==> src/rtl/key_input_pkg.sv <==
// Shared definitions for the board-key input path: repeat FSM states and
// default 50 MHz timing constants.
package key_input_pkg;

  typedef enum logic [1:0] {
    IDLE = 2'd0,
    DAS  = 2'd1,
    ARR  = 2'd2
  } repeat_state_e;

  localparam int unsigned CLK_HZ        = 50_000_000;
  localparam int unsigned DEBOUNCE_20MS = 1_000_000;
  localparam int unsigned DAS_267MS     = 13_350_000;
  localparam int unsigned ARR_50MS      = 2_500_000;

endpackage

==> src/rtl/key_debounce_repeat_if.sv <==
// Key path bundle between the synchronizer/game side (master) and one
// key_debounce_repeat instance (slave).
interface key_debounce_repeat_if;
  import key_input_pkg::*;

  // Level/strobe signalling, no handshake: key_sync and repeat_en are sampled
  // every clock; all outputs are registered and each pulse is high for one cycle.
  logic          key_sync;
  logic          repeat_en;
  logic          key_level;
  logic          press_pulse;
  logic          release_pulse;
  logic          move_pulse;
  repeat_state_e state;

  modport master (
    output key_sync, repeat_en,
    input  key_level, press_pulse, release_pulse, move_pulse, state
  );

  modport slave (
    input  key_sync, repeat_en,
    output key_level, press_pulse, release_pulse, move_pulse, state
  );

endinterface

==> src/rtl/debounce_filter.sv <==
// Stable-count debouncer: the level flips only after STABLE_CYCLES
// consecutive samples disagreeing with it.
module debounce_filter #(
  parameter int unsigned STABLE_CYCLES = 4,
  parameter int unsigned CNT_W         = 8
) (
  input  logic clock,
  input  logic reset,
  input  logic key_sync,
  output logic level,
  output logic rise,
  output logic fall,
  output logic rise_next,
  output logic fall_next
);

  logic [CNT_W-1:0] cnt;
  logic             differ;
  logic             hit;

  assign differ = (key_sync != level);
  assign hit    = differ && (cnt == CNT_W'(STABLE_CYCLES - 1));

  // Exported so the repeat logic can register its move pulse on the same edge.
  assign rise_next = hit && !level;
  assign fall_next = hit && level;

  always_ff @(posedge clock or posedge reset) begin
    if (reset) begin
      cnt   <= '0;
      level <= 1'b0;
      rise  <= 1'b0;
      fall  <= 1'b0;
    end else begin
      rise <= rise_next;
      fall <= fall_next;
      if (!differ) begin
        cnt <= '0;
      end else if (hit) begin
        level <= ~level;
        cnt   <= '0;
      end else if (cnt != '1) begin
        cnt <= cnt + 1'b1;
      end
    end
  end

endmodule

==> src/rtl/key_debounce_repeat.sv <==
// Debounced key with press/release strobes and delayed-auto-shift repeat
// move pulses for held keys.
module key_debounce_repeat
  import key_input_pkg::*;
#(
  parameter int unsigned STABLE_CYCLES = DEBOUNCE_20MS,
  parameter int unsigned DAS_CYCLES    = DAS_267MS,
  parameter int unsigned ARR_CYCLES    = ARR_50MS,
  parameter int unsigned CNT_W         = 24
) (
  input logic                  clock,
  input logic                  reset,
  key_debounce_repeat_if.slave bus
);

  localparam longint unsigned CNT_MAX = (64'd1 << CNT_W) - 64'd1;

  if (STABLE_CYCLES < 2 || DAS_CYCLES < 2 || ARR_CYCLES < 2 ||
      64'(STABLE_CYCLES) > CNT_MAX || 64'(DAS_CYCLES) > CNT_MAX ||
      64'(ARR_CYCLES) > CNT_MAX) begin : g_bad_params
    $error("key_debounce_repeat: timing parameter below 2 or wider than CNT_W");
  end

  localparam logic [CNT_W-1:0] DAS_LAST = CNT_W'(DAS_CYCLES - 1);
  localparam logic [CNT_W-1:0] ARR_LAST = CNT_W'(ARR_CYCLES - 1);

  logic             level;
  logic             rise;
  logic             fall;
  logic             rise_next;
  logic             fall_next;
  logic             move_q;
  logic [CNT_W-1:0] rcnt;
  repeat_state_e    state;

  debounce_filter #(
    .STABLE_CYCLES(STABLE_CYCLES),
    .CNT_W        (CNT_W)
  ) u_filter (
    .clock    (clock),
    .reset    (reset),
    .key_sync (bus.key_sync),
    .level    (level),
    .rise     (rise),
    .fall     (fall),
    .rise_next(rise_next),
    .fall_next(fall_next)
  );

  // Release takes priority so a repeat tick never lands on the release edge.
  always_ff @(posedge clock or posedge reset) begin
    if (reset) begin
      state  <= IDLE;
      rcnt   <= '0;
      move_q <= 1'b0;
    end else begin
      move_q <= 1'b0;
      if (fall_next) begin
        state <= IDLE;
        rcnt  <= '0;
      end else if (rise_next) begin
        state  <= DAS;
        rcnt   <= '0;
        move_q <= 1'b1;
      end else begin
        case (state)
          IDLE: rcnt <= '0;
          DAS: begin
            if (rcnt == DAS_LAST) begin
              if (bus.repeat_en) begin
                move_q <= 1'b1;
                rcnt   <= '0;
                state  <= ARR;
              end
            end else if (rcnt != '1) begin
              rcnt <= rcnt + 1'b1;
            end
          end
          ARR: begin
            // With repeat disabled the count freezes and resumes later.
            if (bus.repeat_en) begin
              if (rcnt == ARR_LAST) begin
                move_q <= 1'b1;
                rcnt   <= '0;
              end else if (rcnt != '1) begin
                rcnt <= rcnt + 1'b1;
              end
            end
          end
          default: begin
            state <= IDLE;
            rcnt  <= '0;
          end
        endcase
      end
    end
  end

  assign bus.key_level     = level;
  assign bus.press_pulse   = rise;
  assign bus.release_pulse = fall;
  assign bus.move_pulse    = move_q;
  assign bus.state         = state;

endmodule
==> src/flat_wrapper.sv <==
// flat-port wrapper written by rule: the top's interface ports become plain ports
module key_debounce_repeat_flat import key_input_pkg::*;
#(
  parameter int unsigned STABLE_CYCLES = DEBOUNCE_20MS,
  parameter int unsigned DAS_CYCLES    = DAS_267MS,
  parameter int unsigned ARR_CYCLES    = ARR_50MS,
  parameter int unsigned CNT_W         = 24
)
  (clock, reset, bus_key_sync, bus_repeat_en, bus_key_level, bus_press_pulse, bus_release_pulse, bus_move_pulse, bus_state);
  key_debounce_repeat_if bus_i ();
  input logic clock;
  input logic reset;
  input wire logic [$bits(bus_i.key_sync)-1:0] bus_key_sync;
  input wire logic [$bits(bus_i.repeat_en)-1:0] bus_repeat_en;
  output wire logic [$bits(bus_i.key_level)-1:0] bus_key_level;
  output wire logic [$bits(bus_i.press_pulse)-1:0] bus_press_pulse;
  output wire logic [$bits(bus_i.release_pulse)-1:0] bus_release_pulse;
  output wire logic [$bits(bus_i.move_pulse)-1:0] bus_move_pulse;
  output wire logic [$bits(bus_i.state)-1:0] bus_state;
  assign bus_i.key_sync = bus_key_sync;
  assign bus_i.repeat_en = bus_repeat_en;
  assign bus_key_level = bus_i.key_level;
  assign bus_press_pulse = bus_i.press_pulse;
  assign bus_release_pulse = bus_i.release_pulse;
  assign bus_move_pulse = bus_i.move_pulse;
  assign bus_state = bus_i.state;
  key_debounce_repeat #(.STABLE_CYCLES(STABLE_CYCLES), .DAS_CYCLES(DAS_CYCLES), .ARR_CYCLES(ARR_CYCLES), .CNT_W(CNT_W)) u_core (.clock(clock), .reset(reset), .bus(bus_i));
endmodule
==> config.mk <==
export PLATFORM = ihp-sg13g2
export DESIGN_NAME = key_debounce_repeat_flat
export DESIGN_NICKNAME = d
export VERILOG_FILES = /design/src/rtl/key_input_pkg.sv /design/src/rtl/key_debounce_repeat_if.sv /design/src/rtl/debounce_filter.sv /design/src/rtl/key_debounce_repeat.sv /design/src/flat_wrapper.sv
export SDC_FILE = /design/constraint.sdc
export NUM_CORES = 1
export LEC_CHECK = 0
export BUFFER_PORTS_ARGS = -buffer_cell sg13g2_buf_2
export CORE_ASPECT_RATIO = 0.9
export CORE_MARGIN = 22
export CORE_UTILIZATION = 44
export CTS_CLUSTER_DIAMETER = 60
export DETAILED_ROUTE_END_ITERATION = 16
export GPL_ROUTABILITY_DRIVEN = 0
export GPL_TIMING_DRIVEN = 0
export HOLD_SLACK_MARGIN = 0.15
export PLACE_DENSITY = 0.64
export SLEW_MARGIN = 10
export SYNTH_ARGS = -nofsm -noshare
export SYNTH_HDL_FRONTEND = slang
export SYNTH_HIERARCHICAL = 1
export SYNTH_SLANG_ARGS = --single-unit
==> constraint.sdc <==
create_clock -name clock -period 3.75 [get_ports clock]
set_input_delay 0.375 -clock clock [delete_from_list [all_inputs] [get_ports clock]]
set_output_delay 0.375 -clock clock [all_outputs]
set_load 0.005 [all_outputs]
==> ihp-sg13g2_excerpts/config.mk <==
# Excerpt of ihp-sg13g2/config.mk
# A value set with ?= is a default, which the design's own settings replace.
export DONT_USE_CELLS += \
sg13g2_lgcp_1 \
sg13g2_sighold \
sg13g2_slgcp_1 \
sg13g2_dfrbp_2
export IO_PLACER_V ?= Metal2
export IO_PLACER_H ?= Metal3
export MIN_ROUTING_LAYER    ?= Metal2
export MAX_ROUTING_LAYER    ?= Metal5
==> ihp-sg13g2_excerpts/tech.lef <==
# Excerpt of ihp-sg13g2/lef/sg13g2_tech.lef
LAYER Metal2
  TYPE ROUTING ;
  DIRECTION VERTICAL ;
  PITCH 0.48 ;
  WIDTH 0.20 ;
END Metal2
LAYER Metal3
  TYPE ROUTING ;
  DIRECTION HORIZONTAL ;
  PITCH 0.42 ;
  WIDTH 0.20 ;
END Metal3
LAYER Metal4
  TYPE ROUTING ;
  DIRECTION VERTICAL ;
  PITCH 0.48 ;
  WIDTH 0.20 ;
END Metal4
LAYER Metal5
  TYPE ROUTING ;
  DIRECTION HORIZONTAL ;
  PITCH 0.42 ;
  WIDTH 0.20 ;
END Metal5
# Excerpt of ihp-sg13g2/lef/sg13g2_stdcell.lef
SITE CoreSite
  CLASS CORE ;
  SIZE 0.48 BY 3.78 ;
END CoreSite
==> ihp-sg13g2_excerpts/setRC.tcl <==
# Excerpt of ihp-sg13g2/setRC.tcl
# kohm/um and pF/um, for estimates until the routed wires are extracted.
set_layer_rc -layer Metal2 -resistance 2.53519E-03 -capacitance 1.69121E-04
set_layer_rc -layer Metal3 -resistance 1.54329E-03 -capacitance 1.82832E-04
set_layer_rc -layer Metal4 -resistance 6.31424E-04 -capacitance 1.66454E-04
set_layer_rc -layer Metal5 -resistance 6.84051E-04 -capacitance 8.57431E-05
set_wire_rc -signal -resistance 2.07259E-03 -capacitance 1.73072E-04
set_wire_rc -clock -resistance 2.48603E-03 -capacitance 1.44812E-04
==> ihp-sg13g2_excerpts/cells.lib <==
/* An excerpt, not the whole library; the values are those that the flow read. Cells: for some kinds
   of gate, the type with the most instances after synthesis of run 1. It also covers part of the
   worst setup path after synthesis of run 1. Some of that path's arcs have their delay table, with
   only the index points near the path's slews and loads. Where several tables fit an arc's edges,
   the slowest sets its delay; tables that set no delay on this path are left out. Further tables
   are examples, with their first few index points only. Everything else is left out. */
/* ihp-sg13g2/lib/sg13g2_stdcell_typ_1p20V_25C.lib */
library (sg13g2_stdcell_typ_1p20V_25C) {
  delay_model : table_lookup;
  capacitive_load_unit (1,pf);
  leakage_power_unit : "1pW";
  time_unit : "1ns";
  voltage_unit : "1V";
  nom_temperature : 25;
  nom_voltage : 1.2;
  operating_conditions (sg13g2_stdcell_typ_1p20V_25C) {
    process : 1;
    temperature : 25;
    voltage : 1.2;
  }
  lu_table_template (TIMING_DELAY_7x7ds1) {
    variable_1 : input_net_transition;
    variable_2 : total_output_net_capacitance;
  }
  power_lut_template (passive_POWER_7x1ds1) {
    variable_1 : input_transition_time;
  }
  cell (sg13g2_a22oi_1) {
    area : 10.8486;
    pin (Y) {
      direction : "output";
      function : "!((A1*A2)+(B1*B2))";
      timing () {
        related_pin : "B1";
        timing_sense : negative_unate;
        timing_type : combinational;
        when : "(A1 * !A2)";
        cell_rise (TIMING_DELAY_7x7ds1) {
          index_1 ("0.0186, 0.0966");
          index_2 ("0.001, 0.0234");
          values ( \
            "0.0570122, 0.189285", \
            "0.0875936, 0.225227" \
          );
        }
      }
    }
    pin (A1) {
      direction : "input";
      capacitance : 0.00310361;
      rise_capacitance : 0.00308057;
      fall_capacitance : 0.00312665;
    }
    pin (A2) {
      direction : "input";
      capacitance : 0.00309569;
      rise_capacitance : 0.00314706;
      fall_capacitance : 0.00304433;
    }
    pin (B1) {
      direction : "input";
      capacitance : 0.00303787;
      rise_capacitance : 0.00317505;
      fall_capacitance : 0.0029007;
    }
    pin (B2) {
      direction : "input";
      capacitance : 0.00301539;
      rise_capacitance : 0.00307879;
      fall_capacitance : 0.002952;
    }
  }
  cell (sg13g2_buf_1) {
    area : 7.2576;
    pin (X) {
      direction : "output";
      function : "A";
      timing () {
        related_pin : "A";
        timing_sense : positive_unate;
        timing_type : combinational;
        cell_rise (TIMING_DELAY_7x7ds1) {
          index_1 ("0.0186, 0.0966");
          index_2 ("0.001, 0.0234");
          values ( \
            "0.0497009, 0.115315", \
            "0.0829743, 0.149228" \
          );
        }
      }
    }
    pin (A) {
      direction : "input";
      capacitance : 0.00226339;
      rise_capacitance : 0.00229273;
      fall_capacitance : 0.00223405;
    }
  }
  cell (sg13g2_dfrbpq_1) {
    area : 48.9888;
    cell_leakage_power : 510.516;
    pin (Q) {
      direction : "output";
      function : "IQ";
      timing () {
        related_pin : "CLK";
        timing_sense : non_unate;
        timing_type : rising_edge;
        cell_rise (TIMING_DELAY_7x7ds1) {
          index_1 ("0.0186, 0.0966");
          index_2 ("0.001, 0.0234, 0.039");
          values ( \
            "0.156312, 0.221556, 0.264872", \
            "0.193883, 0.259702, 0.303134" \
          );
        }
      }
    }
    pin (CLK) {
      direction : "input";
      capacitance : 0.00276968;
      rise_capacitance : 0.00296935;
      fall_capacitance : 0.00253673;
      internal_power () {
        rise_power (passive_POWER_7x1ds1) {
          index_1 ("0.0186, 0.0966");
          values ( \
            "0.0110468, 0.0106605" \
          );
        }
      }
    }
    pin (D) {
      direction : "input";
      capacitance : 0.00141962;
      rise_capacitance : 0.00140953;
      fall_capacitance : 0.00142972;
    }
    pin (RESET_B) {
      direction : "input";
      capacitance : 0.00508666;
      rise_capacitance : 0.00509659;
      fall_capacitance : 0.00507838;
    }
    ff (IQ,IQN) {
      clear : "RESET_B'";
      clocked_on : "CLK";
      next_state : "D";
    }
  }
  cell (sg13g2_nand3_1) {
    area : 9.072;
    cell_leakage_power : 87.1848;
    pin (Y) {
      direction : "output";
      function : "!(A*B*C)";
      timing () {
        related_pin : "C";
        timing_sense : negative_unate;
        timing_type : combinational;
        cell_fall (TIMING_DELAY_7x7ds1) {
          index_1 ("0.0186, 0.0966, 0.174");
          index_2 ("0.001, 0.0234");
          values ( \
            "0.0571511, 0.192513", \
            "0.0828929, 0.223763", \
            "0.099889, 0.250183" \
          );
        }
      }
    }
    pin (A) {
      direction : "input";
      capacitance : 0.00287977;
      rise_capacitance : 0.00291574;
      fall_capacitance : 0.0028438;
    }
    pin (B) {
      direction : "input";
      capacitance : 0.00300949;
      rise_capacitance : 0.00311491;
      fall_capacitance : 0.00290407;
    }
    pin (C) {
      direction : "input";
      capacitance : 0.00297917;
      rise_capacitance : 0.00310025;
      fall_capacitance : 0.00285809;
    }
  }
  cell (sg13g2_nor2_1) {
    area : 7.2576;
    cell_leakage_power : 82.9235;
    pin (Y) {
      direction : "output";
      function : "!(A+B)";
    }
    pin (A) {
      direction : "input";
      capacitance : 0.00304068;
      rise_capacitance : 0.00301218;
      fall_capacitance : 0.00306918;
    }
    pin (B) {
      direction : "input";
      capacitance : 0.00291906;
      rise_capacitance : 0.00299277;
      fall_capacitance : 0.00284534;
    }
  }
  cell (sg13g2_nor3_1) {
    area : 9.072;
    pin (Y) {
      direction : "output";
      function : "!(A+B+C)";
      timing () {
        related_pin : "C";
        timing_sense : negative_unate;
        timing_type : combinational;
        cell_rise (TIMING_DELAY_7x7ds1) {
          index_1 ("0.0186, 0.0966");
          index_2 ("0.001, 0.0234");
          values ( \
            "0.05497, 0.255903", \
            "0.079928, 0.28532" \
          );
        }
      }
    }
    pin (A) {
      direction : "input";
      capacitance : 0.00301098;
      rise_capacitance : 0.00297013;
      fall_capacitance : 0.00305182;
    }
    pin (B) {
      direction : "input";
      capacitance : 0.00302226;
      rise_capacitance : 0.00301265;
      fall_capacitance : 0.00303188;
    }
    pin (C) {
      direction : "input";
      capacitance : 0.00289876;
      rise_capacitance : 0.00297618;
      fall_capacitance : 0.00282134;
    }
  }
  cell (sg13g2_o21ai_1) {
    area : 9.072;
    cell_leakage_power : 126.64;
    pin (Y) {
      direction : "output";
      function : "!((A1+A2)*B1)";
    }
    pin (A1) {
      direction : "input";
      capacitance : 0.00337155;
      rise_capacitance : 0.00346418;
      fall_capacitance : 0.00327892;
    }
    pin (A2) {
      direction : "input";
      capacitance : 0.0033406;
      rise_capacitance : 0.00352754;
      fall_capacitance : 0.00315366;
    }
    pin (B1) {
      direction : "input";
      capacitance : 0.00320963;
      rise_capacitance : 0.00329962;
      fall_capacitance : 0.00311964;
    }
  }
  cell (sg13g2_or3_1) {
    area : 12.7008;
    pin (X) {
      direction : "output";
      function : "(A+B+C)";
      timing () {
        related_pin : "A";
        timing_sense : positive_unate;
        timing_type : combinational;
        cell_fall (TIMING_DELAY_7x7ds1) {
          index_1 ("0.0966, 0.174");
          index_2 ("0.001, 0.0234, 0.039");
          values ( \
            "0.159973, 0.235072, 0.273302", \
            "0.178827, 0.255109, 0.293378" \
          );
        }
      }
    }
    pin (A) {
      direction : "input";
      capacitance : 0.00259423;
      rise_capacitance : 0.00260481;
      fall_capacitance : 0.00258366;
    }
    pin (B) {
      direction : "input";
      capacitance : 0.00252763;
      rise_capacitance : 0.00256438;
      fall_capacitance : 0.00249088;
    }
    pin (C) {
      direction : "input";
      capacitance : 0.00240308;
      rise_capacitance : 0.00249939;
      fall_capacitance : 0.00230678;
    }
  }
}
## Word-level counts from Yosys, hierarchy flattened

Index checks and enable logic that the tools add are counted.
Widths: inputs -> output; s select.

- Register bits: 54
- Output and inout port bits: 6

- Add/sub/neg operators: 2
- Eq/ne operators: 14
- Multiplexer cells: 23
- Bitwise operators: 1
- Reduce and logical (&&, ||, !) cells: 9

Operator list:

| kind | number |
|---|---|
| $mux 24 | 10 |
| $add 24x1->24 const B | 2 |
| $ne 24x24->1 const B | 2 |
| $pmux 24 s2 | 1 |
| $eq 24x20->1 const B | 1 |
| $eq 24x22->1 const B | 1 |
| $eq 24x24->1 const B | 1 |
| $mux 2 | 4 |
| $ne 4x4->1 const B | 2 |
| $mux 1 | 6 |
| $ne 3x1->1 const B | 2 |
| $ne 5x5->1 const B | 1 |
| $ne 4x3->1 const B | 1 |
| $pmux 2 s2 | 1 |
| $reduce_and 2->1 | 2 |
| $logic_and 1x1->1 | 3 |
| $reduce_and 3->1 | 1 |
| $eq 2x1->1 const B | 1 |
| $eq 2x2->1 const B | 1 |
| $logic_not 2->1 | 1 |
| $pmux 1 s2 | 1 |
| $reduce_or 2->1 | 1 |
| $logic_not 1->1 | 1 |
| $ne 1x1->1 | 1 |
| $not 1->1 | 1 |

## Longest topological paths before layout

Gate-level depths: netlist of run 1.

- Depth in word-level cells: 7
- Depth in mapped cells: 13
- Depth with buffers taken out: 10

## Cells and area by module

The synthesis of run 1 kept the hierarchy.

By module, submodules not included:

| module | instances | cells each | area each (sq um) | sequential area each (sq um) |
|---|---|---|---|---|
| key_debounce_repeat | 1 | 236 | 3285.5 | 1322.7 |
| debounce_filter | 1 | 148 | 2576.4 | 1322.7 |

## Worst setup path before layout of run 1

OpenSTA, ideal clock, no wires.

- Kind: register to register
- Start: register u_core.u_filter.cnt[0]
- End: register u_core.rcnt[22]
- Library setup time: 0.128 ns
- Arrival: 1.739 ns
- Path slack: 1.883 ns
- Stages on the path, launching flop included: 14
- Path buffers: 3
- Path through: dfrbpq_1 -> and4_1 -> buf_4 -> nand3_1 -> or3_1 -> nor3_1 -> nor2b_1 -> or2_1 -> buf_1 -> nor3_1 -> a21oi_2 -> buf_4 -> nand2_2 -> a22oi_1

- Longest elaborated chain between the ends: 5
- Elaborated cells between the ends (all ways): 9
- Those cells by class: eq/ne: 3; mux: 2; reduce/logical: 4

Ends and longest elaborated chain:

| element | line | text |
|---|---|---|
| from (decl) | debounce_filter.sv:17 | `logic [CNT_W-1:0] cnt;` |
| from (signal assigned) | debounce_filter.sv:43 | `cnt <= cnt + 1'b1;` |
| $eq 24x20->1 (*) | debounce_filter.sv:22 | `assign hit = differ && (cnt == CNT_W'(STABLE_CYCLES - 1));` |
| $logic_and 1x1->1 (*) | debounce_filter.sv:22 |  |
| $logic_and 1x1->1 (*) | debounce_filter.sv:25 | `assign rise_next = hit && !level;` |
| named net u_core.rise_next | key_debounce_repeat.sv:30 | `logic rise_next;` |
| $ne 5x5->1 (no source line), or another cell as far along | -- |  |
| $reduce_and 2->1 (no source line) or $mux 24 (tied branches) | -- |  |
| to (signal assigned) | key_debounce_repeat.sv:76 | `rcnt <= rcnt + 1'b1;` |
| to (signal assigned) | key_debounce_repeat.sv:86 | `rcnt <= rcnt + 1'b1;` |
| to (decl) | key_debounce_repeat.sv:33 | `logic [CNT_W-1:0] rcnt;` |

The timed path passes the listed nets; every way through them passes the cells marked *.
A chain may end at the register's enable or synchronous reset.

## Final worst setup path of run 1

- Start: register u_core.u_filter.cnt[0]
- End: register u_core.rcnt[5]

Same word-level chain as after synthesis.

## Use of the excerpt's cells after synthesis of run 1

Instances and area:

| library cell | number | area of all instances (sq um) |
|---|---|---|
| dfrbpq_1 | 54 | 2645.4 |
| o21ai_1 | 46 | 417.3 |
| nand3_1 | 30 | 272.2 |
| nor2_1 | 26 | 188.7 |
| nor3_1 | 15 | 136.1 |
| a22oi_1 | 11 | 119.3 |
| buf_1 | 8 | 58.1 |
| or3_1 | 2 | 25.4 |
| other types (27) | 192 | 1999.5 |
| total | 384 | 5861.9 |

## Slew, load and delay along the worst setup path after synthesis of run 1

OpenSTA, ideal clock, no wires.

- Kind: register to register
- Launch clock arrival: 0.0000 ns

Arcs:

| library cell | arc | edges | slew at the input (ns) | fanout | output load (pF) | cell delay (ns) | output arrival (ns) |
|---|---|---|---|---|---|---|---|
| dfrbpq_1 | CLK->Q | rise->rise | 0.0000 | 5 | 0.0173 | 0.1948 | 0.1948 |
| and4_1 | A->X | rise->rise | 0.0798 | 1 | 0.0039 | 0.1480 | 0.3428 |
| buf_4 | A->X | rise->rise | 0.0427 | 6 | 0.0196 | 0.0990 | 0.4418 |
| nand3_1 | C->Y | rise->fall | 0.0377 | 3 | 0.0107 | 0.1226 | 0.5644 |
| or3_1 | A->X | fall->fall | 0.1187 | 1 | 0.0028 | 0.1715 | 0.7359 |
| nor3_1 | C->Y | fall->rise | 0.0344 | 3 | 0.0101 | 0.1420 | 0.8779 |
| nor2b_1 | B_N->Y | rise->rise | 0.1686 | 4 | 0.0098 | 0.1772 | 1.0552 |
| or2_1 | A->X | rise->rise | 0.1061 | 1 | 0.0023 | 0.1003 | 1.1555 |
| buf_1 | A->X | rise->rise | 0.0236 | 6 | 0.0180 | 0.1015 | 1.2570 |
| nor3_1 | B->Y | rise->fall | 0.0821 | 2 | 0.0088 | 0.0726 | 1.3296 |
| a21oi_2 | A2->Y | fall->rise | 0.0510 | 7 | 0.0231 | 0.1285 | 1.4581 |
| buf_4 | A->X | rise->rise | 0.1233 | 10 | 0.0493 | 0.1633 | 1.6213 |
| nand2_2 | A->Y | rise->fall | 0.0680 | 1 | 0.0029 | 0.0457 | 1.6670 |
| a22oi_1 | B1->Y | fall->rise | 0.0499 | 1 | 0.0014 | 0.0717 | 1.7388 |

- Arrival: 1.7388 ns
- Required time: 3.6222 ns
- Path slack: 1.8835 ns

==> results.md, run 1 <==
* Initial antenna violation count at 0
* Dpl cells at 410
* Clock Pin Slew Worst Setup and Hold Paths at about 0.05 ns
* Metal4 routed WL at 339 µm
* Layout Area Growth over Synthesis at 5.880%
* Routed Antenna Nets at 0
* Final Hold Viols at 0
* Worst path required time at 3.85 ns
* Max_slew headroom at 83.08%
* WHS Path Cells at 2
* Reg power frac at 75.0%
* Maximum VDD drop at between 0.002 and 0.0025 V
* Via/cell ratio at between 7 and 8
* Setup Buffers After CTS at 0
* Post-synth cell types at 35
* Seq cells post-synth at 54
* Largest net degree at the start of global routing at 9
* Worst r2r src: u_core/u_filter/cnt[0]
* Worst R2R Path Depth at 14
* Max-fanout violation count at 0
* Fmax at between 300 and 400 MHz
* DRC viols at 0
* Metal4 Use GR at 0.07154%
* Crit path launch type: register
* Setup violators final at 0
* Vias in the first global route at 2972
* Least-Margin Pin Slew at 0.4242 ns
* Min-Delay Endpoint: u_core/rcnt[8]
* Leak at 0.4344 µW
* DP HPWL at ~8.6 mm
* Syn Std Cell Area at a little under 0.006 mm²
* R2R setup slack at around 1.2 ns
* Sw frac at about 15%
* GRT overflow at 0
* N_diodes at 0
* CTS sink count at 54
* Post-Route WL at 11.46 mm
* Fin cells at about 420
* Proportion of layout cells with a drive suffix above 1 at roughly 9%
* Die height at 153.5 µm
* CTS tree: built
* CTS Buffer Depth at 2
* Worst EP arrival at 2.64 ns
* Root Buffer: buf_4
* Initial DRC count at ~180
* Clock Power Share at 20.0%
* Worst hold path class: register to register
* Final period util at 67.60%
* Core ar. at 0.01285 mm²
* Most common cell after layout, fill and taps aside: dfrbpq_1
* Fin. max-slew vios at 0
* Critical Path End Type: register
* Syn_area_per_cell at between 15 and 20 µm²
* Well Taps at 0
* H-tree depth at 3
* Reg-to-Reg End: u_core/rcnt[5]
* Clock Skew at 0.007279 ns
* Initial Util at 45.61%
* Comb pwr share at 5.0%
* IO Port Bufs at 8
* Routed vias at roughly 3000
* Origin of the worst setup path: u_core/u_filter/cnt[0]
* Wirelength per Cell at 27.23 µm
* Crit Path Class: register to register
* Sequential-to-total area share from yosys stat at between 40% and 50%
* Commonest cells after routing, fill and taps aside: 54 x dfrbpq_1, 46 x o21ai_1, 30 x nand3_1
* Fillers at 758
* DR WL Metal3 at 5.460 mm
* Final worst path period need at 2.535 ns
* Syn_nets at 388
* TritonCTS Buffers at 9
* Power Dens Cells at 169.9 mW/mm²
* Tot Pwr at approximately 1100 µW
* Status: complete, no violations
* Hold buffer count at CTS at 0
* Clock network latency to the later pin of the worst-skew pair at 0.23 ns
* Rows at 28
* NetSw at 162.7 µW
* Yosys warns at 5
* Hold path startpoint: u_core/rcnt[8]
* Setup TNS at 0 ns
* Metal2 wire length at 5.664 mm
* Metal3 usage at 10.33%
* Max-cap viol count at 0
* Post-CTS Resized at 0
* Total GRT Usage at 6.131%
* Global-route wire length before repair at 18.42 mm
* GR Util Metal2 at 14.65%
* Cells after Synth at 384
* Grt peak-use layer: Metal2
* # IOs at 10
* DIE WIDTH at 165.7 µm
* DIE AREA at approximately 0.025 mm²
* Crit Path Max Fanout at 8
* Nets at 425
* Int Pwr at about 890 µW
* Unrepaired setup endpoints after global routing: false
* DR pass1 iterations at 4
cell type report:
cell class | count | area [µm²] | area share (%)
flip-flops and latches | 54 | 2645 | 42.62
plain buffers | 14 | 134.3 | 2.163
clock inverters | 2 | 10.89 | 0.1754
inverters | 24 | 130.6 | 2.105
repair buffers | 26 | 203.2 | 3.274
multi-input cells | 292 | 2952 | 47.56
clock buffers | 9 | 130.6 | 2.105
logic make-up after synthesis:
kind of cell	count (synthesis)	share of synthesized area, %
and+or+nand+nor	182	30.33
xor gates and xnor gates	15	3.714
DFF	54	45.13
AOI/OAI and AO/OA	94	16.00
muxes	1	0.3095
buffers and inverters	38	4.519
registers in the layout (all words and copies together), names as in the netlist:
signal,cells
u_core/rcnt,24
u_core/u_filter/cnt,24
u_core/bus.state,2
u_core/bus.move_pulse,1
u_core/u_filter/fall,1
u_core/u_filter/level,1
u_core/u_filter/rise,1
metal layers:
metal / part of all wire, % / vias up
Metal2: 49 / 1446
Metal3: 48 / 79
Metal5: 0 / -
Metal4: 3.0 / 2
Metal1: - / 1507
power by group through the flow:
stage	sequential [µW]	combinational, µW	clock, µW
2_1_floorplan	801	33.5	0
5_1_grt	790	57.8	239
3_5_place_dp	802	51.6	0
4_1_cts	790	52.0	219
3_3_place_gp	802	46.2	0
6_report	791	52.4	211
critical path, stage by stage, from the launching register on:
cell and delay, ns:
dfrbpq_1 0.24, and4_1 0.16, buf_4 0.11, nand3_1 0.17, or3_1 0.20, nor3_1 0.20, nor2b_1 0.23, or2_1 0.12
buf_1 0.13, nor3_1 0.09, a21oi_2 0.19, buf_4 0.16, buf_1 0.23, a21oi_2 0.10, a21oi_1 0.07
per-stage QoR:
step / hold WS, ns / util (%) / worst slack (ns) / cell area [µm²]
floorplan: 0.2720 / - / 1.883 / 5862
global placement: 0.2908 / 46.17 / 1.484 / 5935
detailed placement: 0.3010 / 47.19 / 1.178 / 6066
CTS: 0.3145 / 48.29 / 1.206 / 6207
global route: 0.3299 / 48.29 / 0.9663 / 6207
finish: 0.3123 / 48.29 / 1.215 / 6207
worst max-delay path by stage:
stage | to | cells past startpoint | slack (ns)
CTS | u_core/rcnt[17] | 14 | 1.21
detailed placement | u_core/rcnt[17] | 14 | 1.18
floorplan | u_core/rcnt[22] | 13 | 1.88
global placement | u_core/rcnt[17] | 13 | 1.48
finish | u_core/rcnt[5] | 14 | 1.22
global route | u_core/rcnt[13] | 14 | 0.97
synthesized netlist by cell type:
master,n,area (µm²)
nor4_1,5,54.43
nand2b_2,3,43.55
or2_1,3,27.22
nor2_1,26,188.7
nand3b_1,1,12.70
or4_2,2,32.66
a21oi_1,23,208.7
nor2b_1,4,36.29
inv_1,24,130.6
nand2_1,24,174.2
nand2b_1,8,72.58
and4_1,10,145.2
o21ai_1,46,417.3
nor2b_2,1,12.70
a221oi_1,3,43.55
buf_4,4,58.06
dfrbpq_1,54,2645
or4_1,4,58.06
nor3_2,1,16.33
nand4_1,21,228.6
mux2_1,1,18.14
xor2_1,9,130.6
or3_1,2,25.40
a21o_1,6,76.20
xnor2_1,6,87.09
buf_1,8,58.06
a21oi_2,5,72.58
a22oi_1,11,119.3
and2_1,15,136.1
nor4_2,2,43.55
nor3_1,15,136.1
nand3_1,30,272.2
buf_2,2,18.14
nand2_2,1,10.89
and3_1,4,50.80
(Power assumes the default switching activity.)
==> run 2: changes to the inputs <==
==> constraint.sdc (replaced) <==
create_clock -name clock -period 2.5 [get_ports clock]
set_input_delay 0.25 -clock clock [delete_from_list [all_inputs] [get_ports clock]]
set_output_delay 0.25 -clock clock [all_outputs]
set_load 0.005 [all_outputs]
==> run 2 against run 1 <==
Net effect: critical path depth stayed put; die area unchanged; worst setup slack worse by 0.92 ns; first-iteration DRC count fell by 1.6%; flip-flop and latch count did not move; sequential share of layout area down 0.19 points; critical endpoint is now u_core/rcnt[13].
==> results.md, run 2 (synthesis gave the netlist of run 1 again) <==
* CTS Buffer Depth at 2
* Initial DRC count at 181
* Final worst path period need at 2.206 ns
* Fin cells at 423
* Nets at 427
* Max-cap viol count at 0
* Clock Skew at 0.007406 ns
* Clock network latency to the later pin of the worst-skew pair at approximately 0.23 ns
* H-tree depth at 3
* Placed Area at approximately 0.006 mm²
* Crit Path Max Fanout at 8
* Most common cell after layout, fill and taps aside: dfrbpq_1
* Dpl cells at just over 400
* Fmax at around 450 MHz
* CTS sink count at 54
* Post-route design area at 0.006234 mm²
* Worst hold path class: primary input to asynchronous set/reset pin
* Vias in the first global route at 2972
* Initial antenna violation count at 0
* Rows at 28
* Max_slew headroom at between 80% and 90%
* DR pass1 iterations at 4
* Worst EP arrival at 2.31 ns
* Final period util at 88.24%
* Post-Route WL at 11.57 mm
* Well Taps at 0
* Least-Margin Pin Slew at 0.4342 ns
* Fillers at approximately 750
* Root Buffer: buf_4
* Wirelength per Cell at 27.35 µm
* Initial Util at 45.61%
* DIE WIDTH at 165.7 µm
* IO Port Bufs at 8
* Total GRT Usage at 6.131%
* Worst path required time at ~2.6 ns
* Power Dens Cells at 254.2 mW/mm²
* # IOs at 10
* Worst r2r src: u_core/u_filter/cnt[0]
* TritonCTS Buffers at 9
* R2R setup slack at 0.29 ns
* Reg-to-Reg End: u_core/rcnt[13]
* Via/cell ratio at 7.196
* Crit Path Class: register to register
* Max-fanout violation count at 0
* Maximum VDD drop at 0.003356 V
* Worst R2R Path Depth at 14
* Dpl ws at -0.003862 ns
* Global-route wire length before repair at 18.42 mm
* Routed Antenna Nets at 0
* Worst hold margin at 0.2734 ns
* Routed vias at 3044
* Unrepaired setup endpoints after global routing: false
* DIE AREA at about 0.025 mm²
* Crit path launch type: register
* Largest net degree at the start of global routing at 9
* DP HPWL at ~8.6 mm
* Setup violators final at 0
* Layout Area Growth over Synthesis at 6.345%
* Clock Pin Slew Worst Setup and Hold Paths at 0.05 ns
* Core ar. at 0.01285 mm²
* Proportion of layout cells with a drive suffix above 1 at 9.693%
* Die height at roughly 150 µm
* GRT overflow at 0
* Final Hold Viols at 0
* DRC viols at 0
* Commonest cells after routing, fill and taps aside: 54 x dfrbpq_1, 46 x o21ai_1, 30 x nand3_1, 27 x buf_1
* Status: complete, no violations
* Fin. max-slew vios at 0
* Critical Path End Type: register
* Leak at between 0.4 and 0.5 µW
* N_diodes at 0
* Setup ws final at 0.2940 ns
* CTS tree: built
* Top flop regs: u_core/rcnt: 24 flops, u_core/u_filter/cnt: 24 flops, u_core/bus.state: 2 flops
## run 2: cell type report
type | instances | area, µm² | share of cell area, %
multi-input combinational | 292 | 2963 | 47.53
buffer | 14 | 134.3 | 2.154
clock buffer | 9 | 130.6 | 2.095
clock inverter | 2 | 10.89 | 0.1746
timing repair buffer | 28 | 219.5 | 3.522
inverter | 24 | 130.6 | 2.095
sequential | 54 | 2645 | 42.43
## run 2: worst max-delay path: stages, from the launching register on
cell and delay, ns:
dfrbpq_1 0.24, and4_1 0.16, buf_4 0.11, nand3_1 0.17
or3_1 0.20, nor3_2 0.13, nor2b_2 0.18, or2_1 0.10
buf_1 0.13, nor3_1 0.09, a21oi_2 0.13, buf_4 0.13
buf_2 0.16, nand2b_2 0.06, a22oi_1 0.09
## run 2: metal layers
layer	wire, µm	global-route usage [%]	vias up
Metal1	-	-	1511
Metal4	353	0.07154	4
Metal3	5449	10.33	71
Metal5	6	0	-
Metal2	5759	14.65	1458
## run 2: stage by stage
stage	utilization [%]	total power, µW	setup TNS, ns
floorplan	-	1251	0
global placement	46.17	1273	0
detailed placement	47.19	1280	-0.004831
CTS	48.31	1592	0
global route	48.50	1630	0
finish	48.50	1585	0
## run 2: worst max path at each step
stage | from | to | slack (ns) | cells past startpoint
after floorplan | u_core/u_filter/cnt[0] | u_core/rcnt[22] | 0.63 | 13
after global placement | u_core/u_filter/cnt[0] | u_core/rcnt[17] | 0.23 | 13
after detailed placement | u_core/u_filter/cnt[0] | u_core/rcnt[17] | -0.004 | 14
after CTS | u_core/u_filter/cnt[0] | u_core/rcnt[23] | 0.05 | 13
after global routing | u_core/u_filter/cnt[0] | u_core/rcnt[13] | 0.10 | 14
final | u_core/u_filter/cnt[0] | u_core/rcnt[13] | 0.29 | 14
## run 2: what timing repair did
| item | CTS | global route |
|---|---|---|
| pin swaps | 0 | 0 |
| hold buffers | 0 | 0 |
| setup endpoints to repair | 6 | 11 |
| gates resized for setup | 1 | 2 |
| setup buffers | 0 | 2 |
## run 2: report_power, final
| part | switching, µW | internal (µW) |
|---|---|---|
| combinational | 54.1 | 25.1 |
| sequential | 9.22 | 1180 |
| clock | 184 | 135 |
==> run 3: changes to the inputs <==
--- a/config.mk
+++ b/config.mk
@@ -18,5 +18,4 @@
 export SLEW_MARGIN = 10
 export SYNTH_ARGS = -nofsm -noshare
 export SYNTH_HDL_FRONTEND = slang
-export SYNTH_HIERARCHICAL = 1
 export SYNTH_SLANG_ARGS = --single-unit
==> run 3 against run 2 <==
Net effect: count of clock-buffer cells in the layout stayed put; utilization is 0.35 points higher; power fell by 0.17%; critical path depth down 4; first-iteration DRC count decreased by 10%; non-clock buffer count shrank 3; synthesized area shrank 5.6%; global-route usage is 0.17 points lower; largest cell class unchanged; largest power group unchanged.
==> results.md, run 3 <==
* Status: complete, no violations
* Fmax at approximately 520 MHz
* CTS sink count at 54
* Cells after Synth at 363
* Yosys top cell area share at 47.79%
* Initial DRC count at ~160
* Core ar. at 0.01205 mm²
* Setup TNS at 0 ns
* CTS Buffer Depth at 2
* Root Buffer: buf_4
* Routed vias at 2705
* Most common cell in the netlist: dfrbpq_1
* Critical Path End Type: register
* CTS tree: built
* GR Util Metal2 at 13.92%
* Initial Util at 45.93%
* Worst r2r src: u_core.rcnt[15]
* Layout Area Growth over Synthesis at 6.359%
* Well Taps at 0
* Largest net degree at the start of global routing at 9
* Clock Pin Slew Worst Setup and Hold Paths at 0.05 ns
* Final Hold Viols at 0
* Clock network latency to the later pin of the worst-skew pair at 0.24 ns
* Rows at 27
* Setup violators final at 0
* Vias in the first global route at 2738
* Min-Delay Endpoint: u_core.rcnt[18]
* Reg-to-Reg End: u_core.rcnt[10]
* Power Dens Cells at 268.7 mW/mm²
* Crit Path Max Fanout at 8
* Tot Pwr at 1582 µW
* Most common cell after layout, fill and taps aside: dfrbpq_1
* TritonCTS Buffers at 9
* Global-route wire length before repair at about 16 mm
* Post-CTS Resized at 0
* DRC viols at 0
* H-tree depth at 3
* Total GRT Usage at 5.960%
* DIE AREA at 0.02440 mm²
* Yosys warns at 1
* Max-fanout violation count at 0
* N_diodes at 0
* Least-Margin Pin Slew at between 0.3 and 0.4 ns
* Fin. max-slew vios at 0
* Nets at 405
* Crit Path Class: register to register
* Maximum VDD drop at 0.002576 V
* DIE WIDTH at between 150 and 200 µm
* # IOs at 10
* Hold path startpoint: u_core.rcnt[18]
* Routed Antenna Nets at 0
* Syn Std Cell Area at 0.005536 mm²
* Top flop regs: u_core.rcnt: 24 flops, u_core.u_filter.cnt: 24 flops, u_core.bus.state: 2 flops
* Synth top area cells: dfrbpq_1 48%, a21oi_1 6.2%, o21ai_1 5.1%, nor2_1 4.6%, nand2_1 4.3%
* Post-synth top flop: dfrbpq_1
* Dominant cell type by area after synthesis: dfrbpq_1
* Syn_nets at 367
* Unrepaired setup endpoints after global routing: false
* Grt peak-use layer: Metal2
* Wirelength per Cell at 25.42 µm
* Hold buffer count at CTS at 0
* Post-synth cell types at 33
* Sequential-to-total area share from yosys stat at 47.79%
* Metal3 usage at roughly 10%
* Commonest cells after routing, fill and taps aside: 54 x dfrbpq_1, 38 x a21oi_1, 35 x nor2_1, 33 x nand2_1, 31 x o21ai_1
* GRT overflow at 0
* Final period util at 76.55%
* Worst hold path class: register to register
* Final worst path period need at 1.914 ns
* Fillers at approximately 720
* Initial antenna violation count at 0
* Proportion of layout cells with a drive suffix above 1 at 6.983%
* Leak at between 0.4 and 0.5 µW
* Syn_area_per_cell at ~15 µm²
* Seq cells post-synth at 54
* Die height at 150.4 µm
* Post-Route WL at between 10 and 15 mm
* Worst path required time at 2.62 ns
* Worst EP arrival at 2.03 ns
* Crit path launch type: register
* Synth top cells by count: 54 x dfrbpq_1, 38 x a21oi_1, 35 x nor2_1
* DP HPWL at 7.618 mm
* DR pass1 iterations at 4
* R2R setup slack at 0.59 ns
* Via/cell ratio at 6.746
* WHS Path Cells at 2
* Metal4 Use GR at 0%
* IO Port Bufs at 8
* Max-cap viol count at 0
* Worst R2R Path Depth at 10
* Setup Buffers After CTS at 0
* Max_slew headroom at 85.71%
* Clock Skew at around 0.0072 ns
-- run 3: cell count changes in the layout (fill, tap and decap cells not counted), moves of 8 or more --
cell / change
a21oi_1: +15
o21ai_1: -15
nand3_1: -11
inv_1: -10
nand2_1: +9
nor2_1: +9
a22oi_1: -8
-- run 3: metrics by stage --
| step | worst slack [ns] | std cells | hold slack (ns) | instance area (µm²) | utilization (%) |
|---|---|---|---|---|---|
| floorplan | 1.096 | 363 | 0.2712 | 5536 | - |
| global placement | 0.6421 | 371 | 0.2866 | 5608 | 46.54 |
| detailed placement | 0.6328 | 390 | 0.2904 | 5746 | 47.68 |
| CTS | 0.6111 | 401 | 0.3053 | 5888 | 48.86 |
| global route | 0.4652 | 401 | 0.3163 | 5888 | 48.86 |
| finish | 0.5863 | 401 | 0.3055 | 5888 | 48.86 |
-- run 3: metal layers --
layer	vias to the layer above	wire, µm
Metal5	-	0
Metal4	0	242
Metal3	58	4956
Metal2	1251	4993
Metal1	1396	-
-- run 3: critical path, cell delays in order (launching register included) --
cell	delay, ns
dfrbpq_1	0.24
nand4_1	0.24
nor4_1	0.29
nand4_1	0.15
buf_2	0.15
o21ai_1	0.14
nand2_1	0.17
buf_4	0.12
buf_1	0.15
a21oi_1	0.10
a21oi_1	0.04
-- run 3: cell families after synthesis --
family                 share of synthesized area [%]
AO/OA/AOI/OAI                                  13.53
XOR/XNOR                                       4.458
buffers and inverters                          3.179
flip-flops                                     47.79
multiplexers                                  0.3278
AND/OR/NAND/NOR                                30.71
-- run 3: layout make-up --
cell class	instances	area [µm²]	share of cell area (%)
flip-flops and latches	54	2645	44.93
inverters	14	76.20	1.294
multi-input cells	283	2714	46.10
clock buffers	9	130.6	2.219
clock inverters	2	10.89	0.1849
repair buffers	27	210.5	3.575
plain buffers	12	99.79	1.695
-- run 3: worst max-delay path by stage --
stage                         start               endpoint  cells after the start
floorplan                     reset  u_core.bus.move_pulse                      1
global placement              reset        u_core.rcnt[22]                      2
detailed placement  u_core.rcnt[15]        u_core.rcnt[10]                     10
CTS                 u_core.rcnt[15]        u_core.rcnt[10]                     10
global route        u_core.rcnt[15]        u_core.rcnt[10]                     10
finish              u_core.rcnt[15]        u_core.rcnt[10]                     10
-- run 3: report_power, final --
group	internal, µW	switching, µW
Clock	135	190
Sequential	1180	11.3
Combinational	20.7	43.0
Total	1340	244
